**src/rtl/trap_ctrl_pkg.sv**
```systemverilog
// Shared types and constants for the machine-mode trap sequencer (trap_ctrl).
// The software-interrupt source is compiled in only when TRAP_CTRL_SW_IRQ_EN is defined.
package trap_pkg;

    typedef enum logic [1:0] {
        IDLE   = 2'd0,
        SAVE   = 2'd1,
        VECTOR = 2'd2
    } trap_state_e;

    // CSR addresses of the registers this block writes or observes
    localparam logic [11:0] CSR_MSTATUS = 12'h300;
    localparam logic [11:0] CSR_MIE     = 12'h304;
    localparam logic [11:0] CSR_MTVEC   = 12'h305;
    localparam logic [11:0] CSR_MEPC    = 12'h341;
    localparam logic [11:0] CSR_MCAUSE  = 12'h342;

    // Interrupt cause codes (low bits of mcause)
    localparam logic [3:0] CAUSE_MSI = 4'd3;
    localparam logic [3:0] CAUSE_MTI = 4'd7;
    localparam logic [3:0] CAUSE_MEI = 4'd11;

    // mstatus / mie bit positions
    localparam int MSTATUS_MIE_BIT  = 3;
    localparam int MSTATUS_MPIE_BIT = 7;
    localparam int MIE_MSIE_BIT     = 3;
    localparam int MIE_MTIE_BIT     = 7;
    localparam int MIE_MEIE_BIT     = 11;

    localparam logic [1:0] MTVEC_MODE_VECTORED = 2'b01;

endpackage

```
**src/rtl/trap_ctrl_if.sv**
```systemverilog
// Bundle of interrupt, commit, CSR-view and trap-control signals around trap_ctrl.
// master = the trap sequencer, slave = the pipeline/CSR-file side.
interface trap_ctrl_if #(
    parameter int XLEN = 32
);
    logic            irq_timer;
    logic            irq_ext;
    logic            irq_sw;
    logic            commit_valid;
    logic [XLEN-1:0] commit_pc;
    logic            commit_mret;
    logic [XLEN-1:0] csr_mstatus;
    logic [XLEN-1:0] csr_mie;
    logic [XLEN-1:0] csr_mtvec;
    logic [XLEN-1:0] csr_mepc;
    logic            flush;
    logic            fetch_stall;
    logic            redirect_valid;
    logic [XLEN-1:0] redirect_pc;
    logic            mepc_we;
    logic            mcause_we;
    logic            mstatus_we;
    logic [XLEN-1:0] mepc_wdata;
    logic [XLEN-1:0] mcause_wdata;
    logic [XLEN-1:0] mstatus_wdata;
    logic            trap_active;

    modport master (
        input  irq_timer, irq_ext, irq_sw, commit_valid, commit_pc, commit_mret,
        input  csr_mstatus, csr_mie, csr_mtvec, csr_mepc,
        output flush, fetch_stall, redirect_valid, redirect_pc,
        output mepc_we, mcause_we, mstatus_we, mepc_wdata, mcause_wdata, mstatus_wdata,
        output trap_active
    );

    modport slave (
        output irq_timer, irq_ext, irq_sw, commit_valid, commit_pc, commit_mret,
        output csr_mstatus, csr_mie, csr_mtvec, csr_mepc,
        input  flush, fetch_stall, redirect_valid, redirect_pc,
        input  mepc_we, mcause_we, mstatus_we, mepc_wdata, mcause_wdata, mstatus_wdata,
        input  trap_active
    );
endinterface

```
**src/rtl/trap_ctrl_prio_enc.sv**
```systemverilog
// Fixed-priority interrupt encoder: external > software > timer.
module irq_prio_enc
    import trap_pkg::*;
(
    input  logic       i_pend_e,
    input  logic       i_pend_s,
    input  logic       i_pend_t,
    input  logic       i_mie,
    output logic       o_take,
    output logic [3:0] o_code
);

    // Gate by global MIE and select the highest-priority pending cause
    always_comb begin
        o_take = i_mie & (i_pend_e | i_pend_s | i_pend_t);
        if (i_pend_e) begin
            o_code = CAUSE_MEI;
        end else if (i_pend_s) begin
            o_code = CAUSE_MSI;
        end else begin
            o_code = CAUSE_MTI;
        end
    end

endmodule

```
**src/rtl/trap_ctrl.sv**
```systemverilog
// Machine-mode trap sequencer: accepts interrupts at the committing instruction,
// retires MRET, and emits one-cycle CSR write strobes plus flush/redirect.
// Optional: define TRAP_CTRL_SW_IRQ_EN to let irq_sw (cause 3) participate.
module trap_ctrl
    import trap_pkg::*;
#(
    parameter int XLEN       = 32,
    parameter int VEC_STRIDE = 4
) (
    input  logic        clk,
    input  logic        reset,
    trap_ctrl_if.master bus
);

    trap_state_e     r_state;
    trap_state_e     w_next_state;
    logic [XLEN-1:0] r_epc;
    logic [3:0]      r_code;

    logic            w_pend_e;
    logic            w_pend_s;
    logic            w_pend_t;
    logic            w_take;
    logic [3:0]      w_code;
    logic            w_accept;
    logic [XLEN-1:0] w_base;
    logic [XLEN-1:0] w_vec_pc;
    logic [XLEN-1:0] w_cause;
    logic [XLEN-1:0] w_mret_mstatus;
    logic [XLEN-1:0] w_save_mstatus;
    logic            w_unused;

    logic            w_flush;
    logic            w_fetch_stall;
    logic            w_redirect_valid;
    logic [XLEN-1:0] w_redirect_pc;
    logic            w_mepc_we;
    logic            w_mcause_we;
    logic            w_mstatus_we;
    logic [XLEN-1:0] w_mepc_wdata;
    logic [XLEN-1:0] w_mcause_wdata;
    logic [XLEN-1:0] w_mstatus_wdata;
    logic            w_trap_active;

    assign w_pend_e = bus.irq_ext   & bus.csr_mie[MIE_MEIE_BIT];
    assign w_pend_t = bus.irq_timer & bus.csr_mie[MIE_MTIE_BIT];
`ifdef TRAP_CTRL_SW_IRQ_EN
    assign w_pend_s = bus.irq_sw    & bus.csr_mie[MIE_MSIE_BIT];
    assign w_unused = ^bus.csr_mie;
`else
    assign w_pend_s = 1'b0;
    assign w_unused = ^{bus.csr_mie, bus.irq_sw};
`endif

    irq_prio_enc u_prio (
        .i_pend_e (w_pend_e),
        .i_pend_s (w_pend_s),
        .i_pend_t (w_pend_t),
        .i_mie    (bus.csr_mstatus[MSTATUS_MIE_BIT]),
        .o_take   (w_take),
        .o_code   (w_code)
    );

    // Derived CSR values: handler target, cause word, and mstatus images for entry and MRET
    always_comb begin
        w_base  = {bus.csr_mtvec[XLEN-1:2], 2'b00};
        if (bus.csr_mtvec[1:0] == MTVEC_MODE_VECTORED) begin
            w_vec_pc = w_base + (XLEN'(VEC_STRIDE) * XLEN'(r_code));
        end else begin
            w_vec_pc = w_base;
        end
        w_cause = {1'b1, {(XLEN-5){1'b0}}, r_code};
        w_mret_mstatus                   = bus.csr_mstatus;
        w_mret_mstatus[MSTATUS_MIE_BIT]  = bus.csr_mstatus[MSTATUS_MPIE_BIT];
        w_mret_mstatus[MSTATUS_MPIE_BIT] = 1'b1;
        w_save_mstatus                   = bus.csr_mstatus;
        w_save_mstatus[MSTATUS_MPIE_BIT] = bus.csr_mstatus[MSTATUS_MIE_BIT];
        w_save_mstatus[MSTATUS_MIE_BIT]  = 1'b0;
    end

    // State register plus capture of trap PC and cause at acceptance
    always_ff @(posedge clk) begin
        if (reset) begin
            r_state <= IDLE;
            r_epc   <= '0;
            r_code  <= 4'd0;
        end else begin
            r_state <= w_next_state;
            if (w_accept) begin
                r_epc  <= bus.commit_pc;
                r_code <= w_code;
            end else begin
                r_epc  <= r_epc;
                r_code <= r_code;
            end
        end
    end

    // Next-state and output decode; interrupt wins over a simultaneous MRET
    always_comb begin
        w_next_state     = r_state;
        w_accept         = 1'b0;
        w_flush          = 1'b0;
        w_fetch_stall    = 1'b0;
        w_redirect_valid = 1'b0;
        w_redirect_pc    = '0;
        w_mepc_we        = 1'b0;
        w_mcause_we      = 1'b0;
        w_mstatus_we     = 1'b0;
        w_mepc_wdata     = '0;
        w_mcause_wdata   = '0;
        w_mstatus_wdata  = '0;
        w_trap_active    = 1'b0;
        case (r_state)
            IDLE: begin
                if (w_take && bus.commit_valid) begin
                    w_accept      = 1'b1;
                    w_flush       = 1'b1;
                    w_fetch_stall = 1'b1;
                    w_trap_active = 1'b1;
                    w_next_state  = SAVE;
                end else if (!w_take && bus.commit_valid && bus.commit_mret) begin
                    w_flush          = 1'b1;
                    w_redirect_valid = 1'b1;
                    w_redirect_pc    = bus.csr_mepc;
                    w_mstatus_we     = 1'b1;
                    w_mstatus_wdata  = w_mret_mstatus;
                end else begin
                    w_next_state = IDLE;
                end
            end
            SAVE: begin
                w_mepc_we       = 1'b1;
                w_mcause_we     = 1'b1;
                w_mstatus_we    = 1'b1;
                w_fetch_stall   = 1'b1;
                w_flush         = 1'b1;
                w_trap_active   = 1'b1;
                w_mepc_wdata    = {r_epc[XLEN-1:2], 2'b00};
                w_mcause_wdata  = w_cause;
                w_mstatus_wdata = w_save_mstatus;
                w_next_state    = VECTOR;
            end
            VECTOR: begin
                w_redirect_valid = 1'b1;
                w_redirect_pc    = w_vec_pc;
                w_trap_active    = 1'b1;
                w_next_state     = IDLE;
            end
            default: begin
                w_next_state = IDLE;
            end
        endcase
    end

    // Outputs are held at zero while reset is asserted so no partial CSR write escapes
    assign bus.flush          = w_flush          & ~reset;
    assign bus.fetch_stall    = w_fetch_stall    & ~reset;
    assign bus.redirect_valid = w_redirect_valid & ~reset;
    assign bus.redirect_pc    = reset ? '0 : w_redirect_pc;
    assign bus.mepc_we        = w_mepc_we        & ~reset;
    assign bus.mcause_we      = w_mcause_we      & ~reset;
    assign bus.mstatus_we     = w_mstatus_we     & ~reset;
    assign bus.mepc_wdata     = reset ? '0 : w_mepc_wdata;
    assign bus.mcause_wdata   = reset ? '0 : w_mcause_wdata;
    assign bus.mstatus_wdata  = reset ? '0 : w_mstatus_wdata;
    assign bus.trap_active    = w_trap_active    & ~reset;

endmodule

```
**src/flat_wrapper.sv**
```systemverilog
// flat-port wrapper written by rule: the top's interface ports become plain ports
module trap_ctrl_flat import trap_pkg::*;
#(
    parameter int XLEN       = 32,
    parameter int VEC_STRIDE = 4
)
  (clk, reset, bus_irq_timer, bus_irq_ext, bus_irq_sw, bus_commit_valid, bus_commit_pc, bus_commit_mret, bus_csr_mstatus, bus_csr_mie, bus_csr_mtvec, bus_csr_mepc, bus_flush, bus_fetch_stall, bus_redirect_valid, bus_redirect_pc, bus_mepc_we, bus_mcause_we, bus_mstatus_we, bus_mepc_wdata, bus_mcause_wdata, bus_mstatus_wdata, bus_trap_active);
  trap_ctrl_if #(.XLEN(XLEN)) bus_i ();
  input  logic clk;
  input  logic reset;
  input wire logic [$bits(bus_i.irq_timer)-1:0] bus_irq_timer;
  input wire logic [$bits(bus_i.irq_ext)-1:0] bus_irq_ext;
  input wire logic [$bits(bus_i.irq_sw)-1:0] bus_irq_sw;
  input wire logic [$bits(bus_i.commit_valid)-1:0] bus_commit_valid;
  input wire logic [$bits(bus_i.commit_pc)-1:0] bus_commit_pc;
  input wire logic [$bits(bus_i.commit_mret)-1:0] bus_commit_mret;
  input wire logic [$bits(bus_i.csr_mstatus)-1:0] bus_csr_mstatus;
  input wire logic [$bits(bus_i.csr_mie)-1:0] bus_csr_mie;
  input wire logic [$bits(bus_i.csr_mtvec)-1:0] bus_csr_mtvec;
  input wire logic [$bits(bus_i.csr_mepc)-1:0] bus_csr_mepc;
  output wire logic [$bits(bus_i.flush)-1:0] bus_flush;
  output wire logic [$bits(bus_i.fetch_stall)-1:0] bus_fetch_stall;
  output wire logic [$bits(bus_i.redirect_valid)-1:0] bus_redirect_valid;
  output wire logic [$bits(bus_i.redirect_pc)-1:0] bus_redirect_pc;
  output wire logic [$bits(bus_i.mepc_we)-1:0] bus_mepc_we;
  output wire logic [$bits(bus_i.mcause_we)-1:0] bus_mcause_we;
  output wire logic [$bits(bus_i.mstatus_we)-1:0] bus_mstatus_we;
  output wire logic [$bits(bus_i.mepc_wdata)-1:0] bus_mepc_wdata;
  output wire logic [$bits(bus_i.mcause_wdata)-1:0] bus_mcause_wdata;
  output wire logic [$bits(bus_i.mstatus_wdata)-1:0] bus_mstatus_wdata;
  output wire logic [$bits(bus_i.trap_active)-1:0] bus_trap_active;
  assign bus_i.irq_timer = bus_irq_timer;
  assign bus_i.irq_ext = bus_irq_ext;
  assign bus_i.irq_sw = bus_irq_sw;
  assign bus_i.commit_valid = bus_commit_valid;
  assign bus_i.commit_pc = bus_commit_pc;
  assign bus_i.commit_mret = bus_commit_mret;
  assign bus_i.csr_mstatus = bus_csr_mstatus;
  assign bus_i.csr_mie = bus_csr_mie;
  assign bus_i.csr_mtvec = bus_csr_mtvec;
  assign bus_i.csr_mepc = bus_csr_mepc;
  assign bus_flush = bus_i.flush;
  assign bus_fetch_stall = bus_i.fetch_stall;
  assign bus_redirect_valid = bus_i.redirect_valid;
  assign bus_redirect_pc = bus_i.redirect_pc;
  assign bus_mepc_we = bus_i.mepc_we;
  assign bus_mcause_we = bus_i.mcause_we;
  assign bus_mstatus_we = bus_i.mstatus_we;
  assign bus_mepc_wdata = bus_i.mepc_wdata;
  assign bus_mcause_wdata = bus_i.mcause_wdata;
  assign bus_mstatus_wdata = bus_i.mstatus_wdata;
  assign bus_trap_active = bus_i.trap_active;
  trap_ctrl #(.XLEN(XLEN), .VEC_STRIDE(VEC_STRIDE)) u_core (.clk(clk), .reset(reset), .bus(bus_i));
endmodule
```
**config.mk**
```make
export PLATFORM = asap7
export DESIGN_NAME = trap_ctrl_flat
export DESIGN_NICKNAME = d
export VERILOG_FILES = /design/src/rtl/trap_ctrl_pkg.sv /design/src/rtl/trap_ctrl_if.sv /design/src/rtl/trap_ctrl_prio_enc.sv /design/src/rtl/trap_ctrl.sv /design/src/flat_wrapper.sv
export SDC_FILE = /design/constraint.sdc
export NUM_CORES = 1
export LEC_CHECK = 0
export BUFFER_PORTS_ARGS = -buffer_cell BUFx2_ASAP7_75t_R
export CORE_ASPECT_RATIO = 0.6
export CORE_UTILIZATION = 37
export CORNER = TC
export CTS_CLUSTER_DIAMETER = 20
export CTS_CLUSTER_SIZE = 30
export DETAILED_ROUTE_END_ITERATION = 8
export MAX_ROUTING_LAYER = M5
export PLACE_DENSITY = 0.82
export SYNTH_ARGS = -nofsm -noshare
export SYNTH_HDL_FRONTEND = slang
export SYNTH_HIERARCHICAL = 1
export SYNTH_MINIMUM_KEEP_SIZE = 0
export SYNTH_SLANG_ARGS = --single-unit
```
**constraint.sdc**
```tcl
# times in ps, capacitances in fF
create_clock -name clk -period 410 [get_ports clk]
set_clock_uncertainty 5 [all_clocks]
set_input_delay 61.5 -clock clk [delete_from_list [all_inputs] [get_ports clk]]
set_output_delay 61.5 -clock clk [all_outputs]
set_load 5 [all_outputs]
```
# Word-level counts from Yosys, hierarchy flattened
# Index checks and enable logic that the tools add are counted.
# W data, S select, Z words.
[classes]
n_eq_ne = 4
reduce_logical = 6
bitwise_logic = 11
add_sub_neg = 1
mux = 28
[op_table]
columns = ["operator", "count"]
rows = [
  ["$mux W32", 11],
  ["$pmux W32 S2", 2],
  ["$add A32 B6 Y32", 1],
  ["$pmux W1 S2", 5],
  ["$and A1 B1 Y1", 9],
  ["$mux W1", 6],
  ["$eq A2 B1 Y1 const B", 2],
  ["$mux W2", 2],
  ["$mux W4", 1],
  ["$pmux W2 S2", 1],
  ["$logic_and A1 B1 Y1", 3],
  ["$ne A3 B2 Y1 const B", 1],
  ["$eq A2 B2 Y1 const B", 1],
  ["$logic_not A2 Y1", 1],
  ["$reduce_or A2 Y1", 1],
  ["$logic_not A1 Y1", 1],
  ["$not A1 Y1", 1],
  ["$or A1 B1 Y1", 1],
]
[word_totals]
ff_bits = 38
inputBits = 167
word_cells = 53
output_inout_bits = 135

# Logic depth before layout (Yosys ltp)
# Gate-level depths: netlist of the first run.
[logic_depth]
depth_word = 10
mapped_depth = 11
mapped_depth_nobuf = 10

# Modules after synthesis
# The synthesis of the first run kept the hierarchy.
[by_module_without_submodules]
columns = ["module", "seq_area_each_um2", "cells_per_inst", "n_inst", "area_each_um2"]
rows = [
  ["trap_ctrl", 10.498, 382, 1, 44.513],
  ["irq_prio_enc", 0.000, 6, 1, 0.569],
]

# Worst setup path after synthesis of the first run
# OpenSTA, ideal clock, no wires.
[synth_timing]
kind = "reg-to-output"
startpoint = "register u_core.r_code[0]"
endpoint = "output bus_redirect_pc[26]"
t_arrival_ps = 342.2
slack_ps = 1.3
path_stages_with_launch = 12
t_required_ps = 343.5
cell_sequence = "DFFHQNx1 INVx1 AND2x2 FAx1 INVx1 MAJx2 OA211x2 BUFx4f AND3x1 AND5x1 XOR2x1 AO32x2"
[synth_via]
elab_chain_len = 4
[synth_lines]
columns = ["element", "line_no", "rtl"]
rows = [
  ["from (decl)", "trap_ctrl.sv:18", "logic [3:0] r_code;"],
  ["from (signal assigned)", "trap_ctrl.sv:91", "r_code <= w_code;"],
  ["from (signal assigned)", "trap_ctrl.sv:94", "r_code <= r_code;"],
  ["$add A32 B6 Y32", "trap_ctrl.sv:68", "w_vec_pc = w_base + (XLEN'(VEC_STRIDE) * XLEN'(r_code));"],
  ["$mux W32", "trap_ctrl.sv:67", "if (bus.csr_mtvec[1:0] == MTVEC_MODE_VECTORED) begin"],
  ["$pmux W32 S2", "trap_ctrl.sv:114", "case (r_state)"],
  ["$mux W32", "trap_ctrl.sv:160", "assign bus.redirect_pc = reset ? '0 : w_redirect_pc;"],
  ["to (decl)", "flat_wrapper.sv:24", "output wire logic [$bits(bus_i.redirect_pc)-1:0] bus_redirect_pc;"],
]
# Every way passes these cells.

# Worst setup path after layout of the first run
[layout_timing]
startpoint = "register u_core.r_code[0]"
endpoint = "output bus_redirect_pc[30]"
# Same word-level chain as after synthesis.

==> results of run 1 <==
==> cells in the mapped netlist, drive strengths merged <==
library cell,instances
MAJ,1
XOR2,25
AND4,11
OR4,1
NOR2,32
DFFHQN,36
BUF,62
OA211,40
AO22,1
TIELO,1
TIEHI,1
AND2,48
AND3,20
OR2,3
AND5,6
INV,14
OA21,2
XNOR2,6
AO21,2
FA,1
OA31,1
AO32,29
OA22,1
OR3,3
NAND2,41
==> power by group through the flow <==
stage	Sequential [µW]	Clock [µW]	Combinational (µW)
2_1_floorplan	122	0	73.9
3_3_place_gp	123	0	106
3_5_place_dp	123	0	107
4_1_cts	119	97.2	110
5_1_grt	119	100	115
6_report	119	95.3	111
==> per-stage QoR <==
step / instance area (µm²) / hold slack, ps
after global placement: 62.6 / 79.4
final: 65.8 / 23.6
after CTS: 65.6 / 21.3
after floorplan: 46.4 / 59.3
after detailed placement: 62.6 / 79.1
after global routing: 65.8 / 20.1
==> repair_timing <==
action,in CTS,in global routing
pin swaps,34,4
gates resized for setup,34,1
endpoints found under the setup margin,26,27
hold buffers,0,0
setup buffers,7,2
==> placed cells by master (no fill, tap or decap), drive strengths merged <==
master  netlist  routed
NOR2         32      32
TIEHI         1       2
AND5          6       6
XNOR2         6       6
DFFHQN       36      36
OA21          2       2
MAJ           1       1
OA211        40      40
OR3           3       3
AND4         11      11
NAND2        41      41
OR4           1       1
BUF          62     270
AND3         20      20
OA22          1       1
AND2         48      48
TIELO         1      31
AO32         29      29
AO22          1       1
INV          14      15
XOR2         25      25
OA31          1       1
OR2           3       3
AO21          2       2
FA            1       1
==> routing by layer <==
metal  routed length [µm]  share of wire  vias to the layer above  track usage
M6                      0              0                        0            -
M7                      0              0                        -            -
M3                    563           0.39                      474        0.169
M4                    222           0.15                      170       0.0374
M1                      -              -                     1762            -
M5                    169           0.12                        0       0.0563
M2                    497           0.34                     2256        0.217
==> critical path, stage by stage (launching register included) <==
cell	delay [ps]
DFFHQNx1	57
INVx1	14
AND2x2	23
FAx1	27
INVx1	19
MAJx2	32
OA211x2	42
AND3x4	32
AND4x1	20
XOR2x1	25
AO32x1	34
BUFx3	25
==> state kept, by name, indices dropped and copies added (netlist names) <==
| signal | flops |
|---|---|
| u_core/r_epc | 30 |
| u_core/r_code | 4 |
| u_core/r_state | 2 |
==> layout make-up <==
class,instances,area [µm²],area share
Inverter,14,0.627,0.00953
Tie cell,33,1.44,0.0220
Clock inverter,1,0.0729,0.00111
Clock buffer,7,1.15,0.0175
Multi-Input combinational cell,274,30.1,0.458
Timing Repair Buffer,263,20.0,0.305
Sequential cell,36,10.5,0.160
Tap cell,62,1.81,0.0275
==> kinds of logic (layout without fill, tap and decap cells) <==
group / Yosys count / in the layout / synth area share
flops: 36 / 36 / 0.233
other cells: 2 / 33 / 0.00194
simple gates: 165 / 165 / 0.332
buf+inv: 76 / 285 / 0.115
compound gates: 76 / 76 / 0.198
xor+xnor: 31 / 31 / 0.112
fa+ha+maj: 2 / 2 / 0.00744
==> worst paths after layout <==
kind | endpoint | slack [ps] | depth (start not counted)
setup / recovery | bus_redirect_pc[30] | -65 | 11
hold / removal | u_core/r_state[0]$_SDFFE_PP0P_ | 24 | 2
setup reg to reg | u_core/r_epc[12]$_SDFFE_PP0P_ | 111 | 6
hold reg to reg | u_core/r_epc[22]$_SDFFE_PP0P_ | 80 | 2
==> flow_summary.toml, run 1 <==
[power]
p_per_area_nw_per_um2 = 4940
seq_power_share = 0.365
ir_drop_uv = 2420
netSwitchingPower_uw = 102
total_leakage_power_uw = 0.0654
p_total_uw = 325
p_comb_frac = 0.341
p_sw_frac = 0.314
internal_power_uw = 222
p_clk_frac = 0.294

[cells_and_area]
num-fill-cells = 634
drive_gt1_frac = 0.645
fin_util = 0.553
num_antenna_cells = 0
area_delta_synth_final_pct = 45.9
nNetsFinal = 795
fin_cells = 690

[timing]
hold_viol_final = 0
setup_viol = 26
post-route-period-util = 1.16
rsz0062_at_grt = "yes"
worst_slack_ps = -65.1
drv_slew = 0
relSlewSlack = 0.620
tightest_slew_ps = 122
max_freq_mhz = 2100
post-route-min-period_ps = 475
final.setup.tns_ps = -952

[logic_synthesis]
ys_seq_elements = 36
yosysWarnings = 34
ys_top_cells_by_area = "DFFHQNx1, OA211x2, BUFx2, AND2x2, NAND2x1"
synth_area_um2 = 45.1
seq_area_frac_synth = 0.233
syn_area_per_cell_um2 = 0.116
syn_inst = 388
netlist.area_leader.share = 0.233
synth_cell_type_count = 32
synth_largest_area_cell = "DFFHQNx1"

[placed_design]
dpl.hpwl_um = 1180
globalplace.congestion = 0.694
place_ws_ps = -20.8
place_inst = 674
port_buffers = 239

[routing]
remaining_drc_errors = 0
dr_total_vias = 4662
dr.pass1.iters = 4
routedWlPerCell_um = 2.11
drt-total-wl_um = 1450
drt_iter0_markers = 117
via_per_inst = 6.76
antenna_left = 0

[cts]
cts_sinks = 36
clock_latency_ps = 56
cts_inserted_buffers = 5
root_buffer = "BUFx4"
cts_htree_levels = 2
clock_path_buffers = 2
cts_tree = "built"
cts.clk_slew.worst_paths_ps = 23

[floorplanning]
ios = 302
fp.dieArea_um2 = 171
rows = 31
core_um2 = 119
initial_utilization = 0.379
die_h_um = 10.6
die_w_um = 16.3

[outcome]
status = "complete, but fails checks"
violations = "negative setup slack"

[worst_hold_path]
hold_start = "reset"
hold_class = "in -> reg"

[critical_path]
cp_max_fo = 6
worstSetupPathType = "reg -> out"
cp_data_required_time_ps = 344
worst_setup_path_end_kind = "output pin"
r2r_start = "u_core/r_state[1]$_SDFFE_PP0P_"
startpoint = "u_core/r_code[0]$_SDFFE_PP0P_"
critical_path_arrival_ps = 409
cp-start-kind = "register"

[global_route]
grt_overflow_total = 0
track_usage = 0.126
grt_pass1_vias = 4544
grt_max_degree = 69
grt_pass1_wl_um = 2170

[job]
maxCapViolations = 0
Power figures use the tool's default switching activity.
==> run 2, diff against run 1 <==
- CELL_PAD_IN_SITES_DETAIL_PLACEMENT: default -> 0
- CELL_PAD_IN_SITES_GLOBAL_PLACEMENT: default -> 1
- CORE_UTILIZATION: 37 -> 25
- PLACE_DENSITY: 0.82 -> 0.81
==> flow_summary.toml, run 2 (synthesized netlist as in run 1, its figures left out) <==
[cells_and_area]
nNetsFinal = 798
layout_commonest_cell = "BUFx2"
drive_gt1_frac = 0.648
top_register = "u_core/r_epc"
num_antenna_cells = 0
reg_top3 = "u_core/r_epc: 30 flops, u_core/r_code: 4 flops, u_core/r_state: 2 flops"
largest_register_ffs = 30
area_delta_synth_final_pct = 47.3
finalInstanceArea_um2 = 66.4
most-common-layout-cells = "BUFx2, BUFx3, AND2x2"

[power]
seq_power_share = 0.369
netSwitchingPower_uw = 103
p_per_area_nw_per_um2 = 4840
internal_power_uw = 219
ir_drop_uv = 1510
p_sw_frac = 0.320
total_leakage_power_uw = 0.0658
p_clk_frac = 0.285
p_total_uw = 322
p_comb_frac = 0.346

[outcome]
violations = "negative setup slack"
status = "complete, but fails checks"

[placed_design]
dpl_cell_area_um2 = 63.1
globalplace.congestion = 0.668
dpl.hpwl_um = 1270
port_buffers = 239
place_ws_ps = -20.8

[routing]
drt-total-wl_um = 1530
routedWlPerCell_um = 2.16
drt_iter0_markers = 131
dr_total_vias = 4644
via_per_inst = 6.57
dr.pass1.iters = 3
antenna_left = 0
remaining_drc_errors = 0

[timing]
max_freq_mhz = 2110
final.setup.tns_ps = -1014
drv_slew = 0
hold_viol_final = 0
rsz0062_at_grt = "yes"
setup_viol = 27
tightest_slew_ps = 143
relSlewSlack = 0.554
worst_slack_ps = -63.2
post-route-min-period_ps = 473
hold_ws_ps = 22.6
post-route-period-util = 1.15

[global_route]
grt_pass1_vias = 4568
grt_max_degree = 45
grt_overflow_total = 0
track_usage = 0.0945
grt_pass1_wl_um = 2230

[critical_path]
cp_max_fo = 6
cp_data_required_time_ps = 344
critical_path_arrival_ps = 407
worstSetupPathType = "reg -> out"
worst_setup_path_end_kind = "output pin"
cp-start-kind = "register"

[cts]
cts_htree_levels = 2
cts.clk_slew.worst_paths_ps = 24
cts_inserted_buffers = 5
hold_buffers = 0
cts_sinks = 36
clock_path_buffers = 2
clock_latency_ps = 56
root_buffer = "BUFx4"
cts_tree = "built"

[floorplanning]
rows = 38
die_h_um = 12.4
fp.dieArea_um2 = 240
die_w_um = 19.3
core_um2 = 177
initial_utilization = 0.254
ios = 302

[job]
maxCapViolations = 0

[worst_hold_path]
hold_class = "in -> reg"
run 2: cell types whose count changed in the layout (fill, tap and decap cells not counted), sizes merged:
cell,delta
BUF,+4
INV,-1
run 2: final cells by class:
| type | instances | area (µm²) |
|---|---|---|
| inverters | 14 | 0.627 |
| clock buffers | 8 | 1.14 |
| tie cells | 33 | 1.44 |
| fillers | 859 | 111 |
| repair buffers | 266 | 20.3 |
| well taps | 76 | 2.22 |
| multi-input cells | 274 | 30.2 |
| flip-flops and latches | 36 | 10.5 |
run 2: path summary, 6_finish.rpt:
check / slack (ps) / cells after the start / startpoint / end
setup reg to reg: 94 / 6 / u_core/r_state[1]$_SDFFE_PP0P_ / u_core/r_epc[14]$_SDFFE_PP0P_
hold reg to reg: 79 / 2 / u_core/r_epc[20]$_SDFFE_PP0P_ / u_core/r_epc[20]$_SDFFE_PP0P_
setup / recovery: -63 / 11 / u_core/r_code[0]$_SDFFE_PP0P_ / bus_redirect_pc[30]
hold / removal: 23 / 2 / reset / u_core/r_state[0]$_SDFFE_PP0P_
run 2: power by group through the flow:
| stage | Clock (µW) | Combinational, µW | Sequential (µW) |
|---|---|---|---|
| finish | 91.8 | 111 | 119 |
| global route | 97.2 | 116 | 119 |
| CTS | 93.8 | 111 | 119 |
| detailed placement | 0 | 108 | 123 |
| global placement | 0 | 107 | 123 |
| floorplan | 0 | 73.9 | 122 |
run 2: critical path, stage by stage (launching register included):
cell and delay, ps:
DFFHQNx1 57, INVx1 13, AND2x2 23, FAx1 28
INVx1 17, MAJx2 31, OA211x2 44, AND3x4 32
AND4x1 20, XOR2x1 24, AO32x1 33, BUFx3 25
run 2: repair_timing:
item / CTS / global route
pin swaps: 33 / 6
setup buffers: 7 / 2
gates resized for setup: 37 / 1
endpoints found under the setup margin: 26 / 28
run 2: metrics by stage:
step                      utilization  cells
after CTS                       0.374    705
final                           0.375    707
after global routing            0.375    707
after floorplan                     -    419
after global placement          0.356    690
after detailed placement        0.356    690
run 2: routing by layer:
layer  routed length [µm]  vias to the layer above  global-route usage
M2                    584                     2285               0.165
M5                    191                        0              0.0397
M3                    552                      400               0.117
M6                      0                        0                   -
M7                      0                        -                   -
M1                      -                     1768                   -
M4                    199                      191              0.0395
==> run 3, diff against run 2 <==
- REMOVE_ABC_BUFFERS: default -> 1
==> flow_summary.toml, run 3 (synthesized netlist as in run 1, its figures left out) <==
[global_route]
track_usage = 0.0955
grt_pass1_wl_um = 2250
grt_overflow_total = 0
grt_max_degree = 57
grt_pass1_vias = 4565

[cts]
cts_htree_levels = 2
cts_inserted_buffers = 5
cts_tree = "built"
cts_sinks = 36
cts.clk_slew.worst_paths_ps = 23
root_buffer = "BUFx4"
clock_latency_ps = 55
clock_path_buffers = 2

[power]
total_leakage_power_uw = 0.0660
p_per_area_nw_per_um2 = 4810
ir_drop_uv = 1450
p_total_uw = 320

[critical_path]
cpLargestDelayFamily = "simple AND/OR/NAND/NOR gates"
cp_data_required_time_ps = 344
slowest_stage = "DFFHQNx1"
worst_setup_path_end_kind = "output pin"
critical_path_arrival_ps = 404
critical_path_depth = 11
r2r_start = "u_core/r_state[1]$_SDFFE_PP0P_"
cp_common_cell = "INVx1"
path_cells = "INVx1, AND2x2, FAx1, INVx1, MAJx2, OA211x2, AND3x4, AND4x1, XOR2x1, AO32x1, BUFx3"
r2r_cells = 6
reg2reg_slack_ps = 90
cp_max_fo = 6
reg2reg_to = "u_core/r_epc[20]$_SDFFE_PP0P_"
crit_buf_inv = 3
cp_slowest_stage_delay_ps = 56
worstSetupPathType = "reg -> out"
cp-start-kind = "register"

[cells_and_area]
nNetsFinal = 796
finalInstanceArea_um2 = 66.4
layout_commonest_cell = "BUFx2"
most-common-layout-cells = "BUFx2, BUFx3, AND2x2"
reg_top3 = "u_core/r_epc: 30 flops, u_core/r_code: 4 flops, u_core/r_state: 2 flops"
num_antenna_cells = 0
area_delta_synth_final_pct = 47.4
top_register = "u_core/r_epc"
largest_register_ffs = 30
drive_gt1_frac = 0.647
fin_cells = 705

[placed_design]
dpl_cell_area_um2 = 63.2
place_inst = 690
globalplace.congestion = 0.700
dpl.hpwl_um = 1290
place_ws_ps = -13.4
port_buffers = 239

[floorplanning]
fp.dieArea_um2 = 240
die_w_um = 19.3
core_um2 = 177
die_h_um = 12.4
initial_utilization = 0.254
rows = 38
ios = 302

[routing]
routedWlPerCell_um = 2.19
dr_total_vias = 4700
dr.pass1.iters = 4
via_per_inst = 6.67
drt_iter0_markers = 91
remaining_drc_errors = 0
drt-total-wl_um = 1540
antenna_left = 0

[timing]
max_freq_mhz = 2130
post-route-period-util = 1.15
rsz0062_at_grt = "yes"
worst_slack_ps = -60.1
setup_viol = 25
hold_viol_final = 0
drv_slew = 0
relSlewSlack = 0.561
post-route-min-period_ps = 470
tightest_slew_ps = 141

[worst_hold_path]
hold_start = "reset"
hold_class = "in -> reg"
hold_end = "u_core/r_state[0]$_SDFFE_PP0P_"
hold_path_depth = 2

[outcome]
violations = "negative setup slack"
status = "complete, but fails checks"

[job]
maxCapViolations = 0
-- run 3: changes by cell type in the layout (fill, tap and decap cells not counted) --
cell / previous run / this run
BUFx2: 212 / 214
AND3x4: 2 / 3
BUFx6f: 1 / 4
NAND2x2: 1 / 0
NAND2x1: 40 / 41
AND3x1: 16 / 15
BUFx3: 54 / 47
-- run 3: per-layer routing --
metal | up-vias | global-route usage | wire length (µm)
M3 | 457 | 0.120 | 584
M1 | 1765 | - | -
M4 | 192 | 0.0449 | 226
M5 | 0 | 0.0386 | 168
M6 | 0 | - | 0
M7 | - | - | 0
M2 | 2286 | 0.161 | 565
-- run 3: worst max-delay path by stage --
stage	startpoint	end	slack (ps)
after floorplan	u_core/r_state[1]$_SDFFE_PP0P_	bus_mstatus_wdata[0]	-223
after global placement	bus_csr_mtvec[2]	bus_redirect_pc[26]	-15
after detailed placement	bus_csr_mtvec[2]	bus_redirect_pc[30]	-13
after CTS	u_core/r_code[0]$_SDFFE_PP0P_	bus_redirect_pc[30]	-62
after global routing	u_core/r_code[0]$_SDFFE_PP0P_	bus_redirect_pc[30]	-74
final	u_core/r_code[0]$_SDFFE_PP0P_	bus_redirect_pc[30]	-60
-- run 3: stage by stage --
| step | hold WS (ps) | util | TNS, ps |
|---|---|---|---|
| 6_report | 21.8 | 0.375 | -859 |
| 5_1_grt | 21.4 | 0.375 | -1168 |
| 3_3_place_gp | 79.3 | 0.356 | -88.4 |
| 2_1_floorplan | 59.4 | - | -11964 |
| 4_1_cts | 20.5 | 0.373 | -885 |
| 3_5_place_dp | 79.1 | 0.356 | -71.2 |
-- run 3: what timing repair did --
item | in CTS | in global routing
endpoints found under the setup margin | 25 | 27
endpoints found under the hold margin | 0 | 0
pin swaps | 32 | 7
resized for setup | 37 | 0
hold buffers | 0 | 0
setup buffers | 5 | 3
-- run 3: area by class of cell --
class	count	area, µm²
clock buffer	8	1.14
fill	842	111
inverter	14	0.627
multi-input combinational	274	30.3
sequential	36	10.5
tap	76	2.22
tie	33	1.44
timing repair buffer	264	20.2
-- run 3: where the power goes --
group          switching [µW]  internal (µW)  leakage [µW]  total [µW]
combinational            58.8           52.6        0.0564         111
sequential               5.89            113       0.00806         119
clock                    36.6           53.1       0.00152        89.7
total                     101            218        0.0660         320
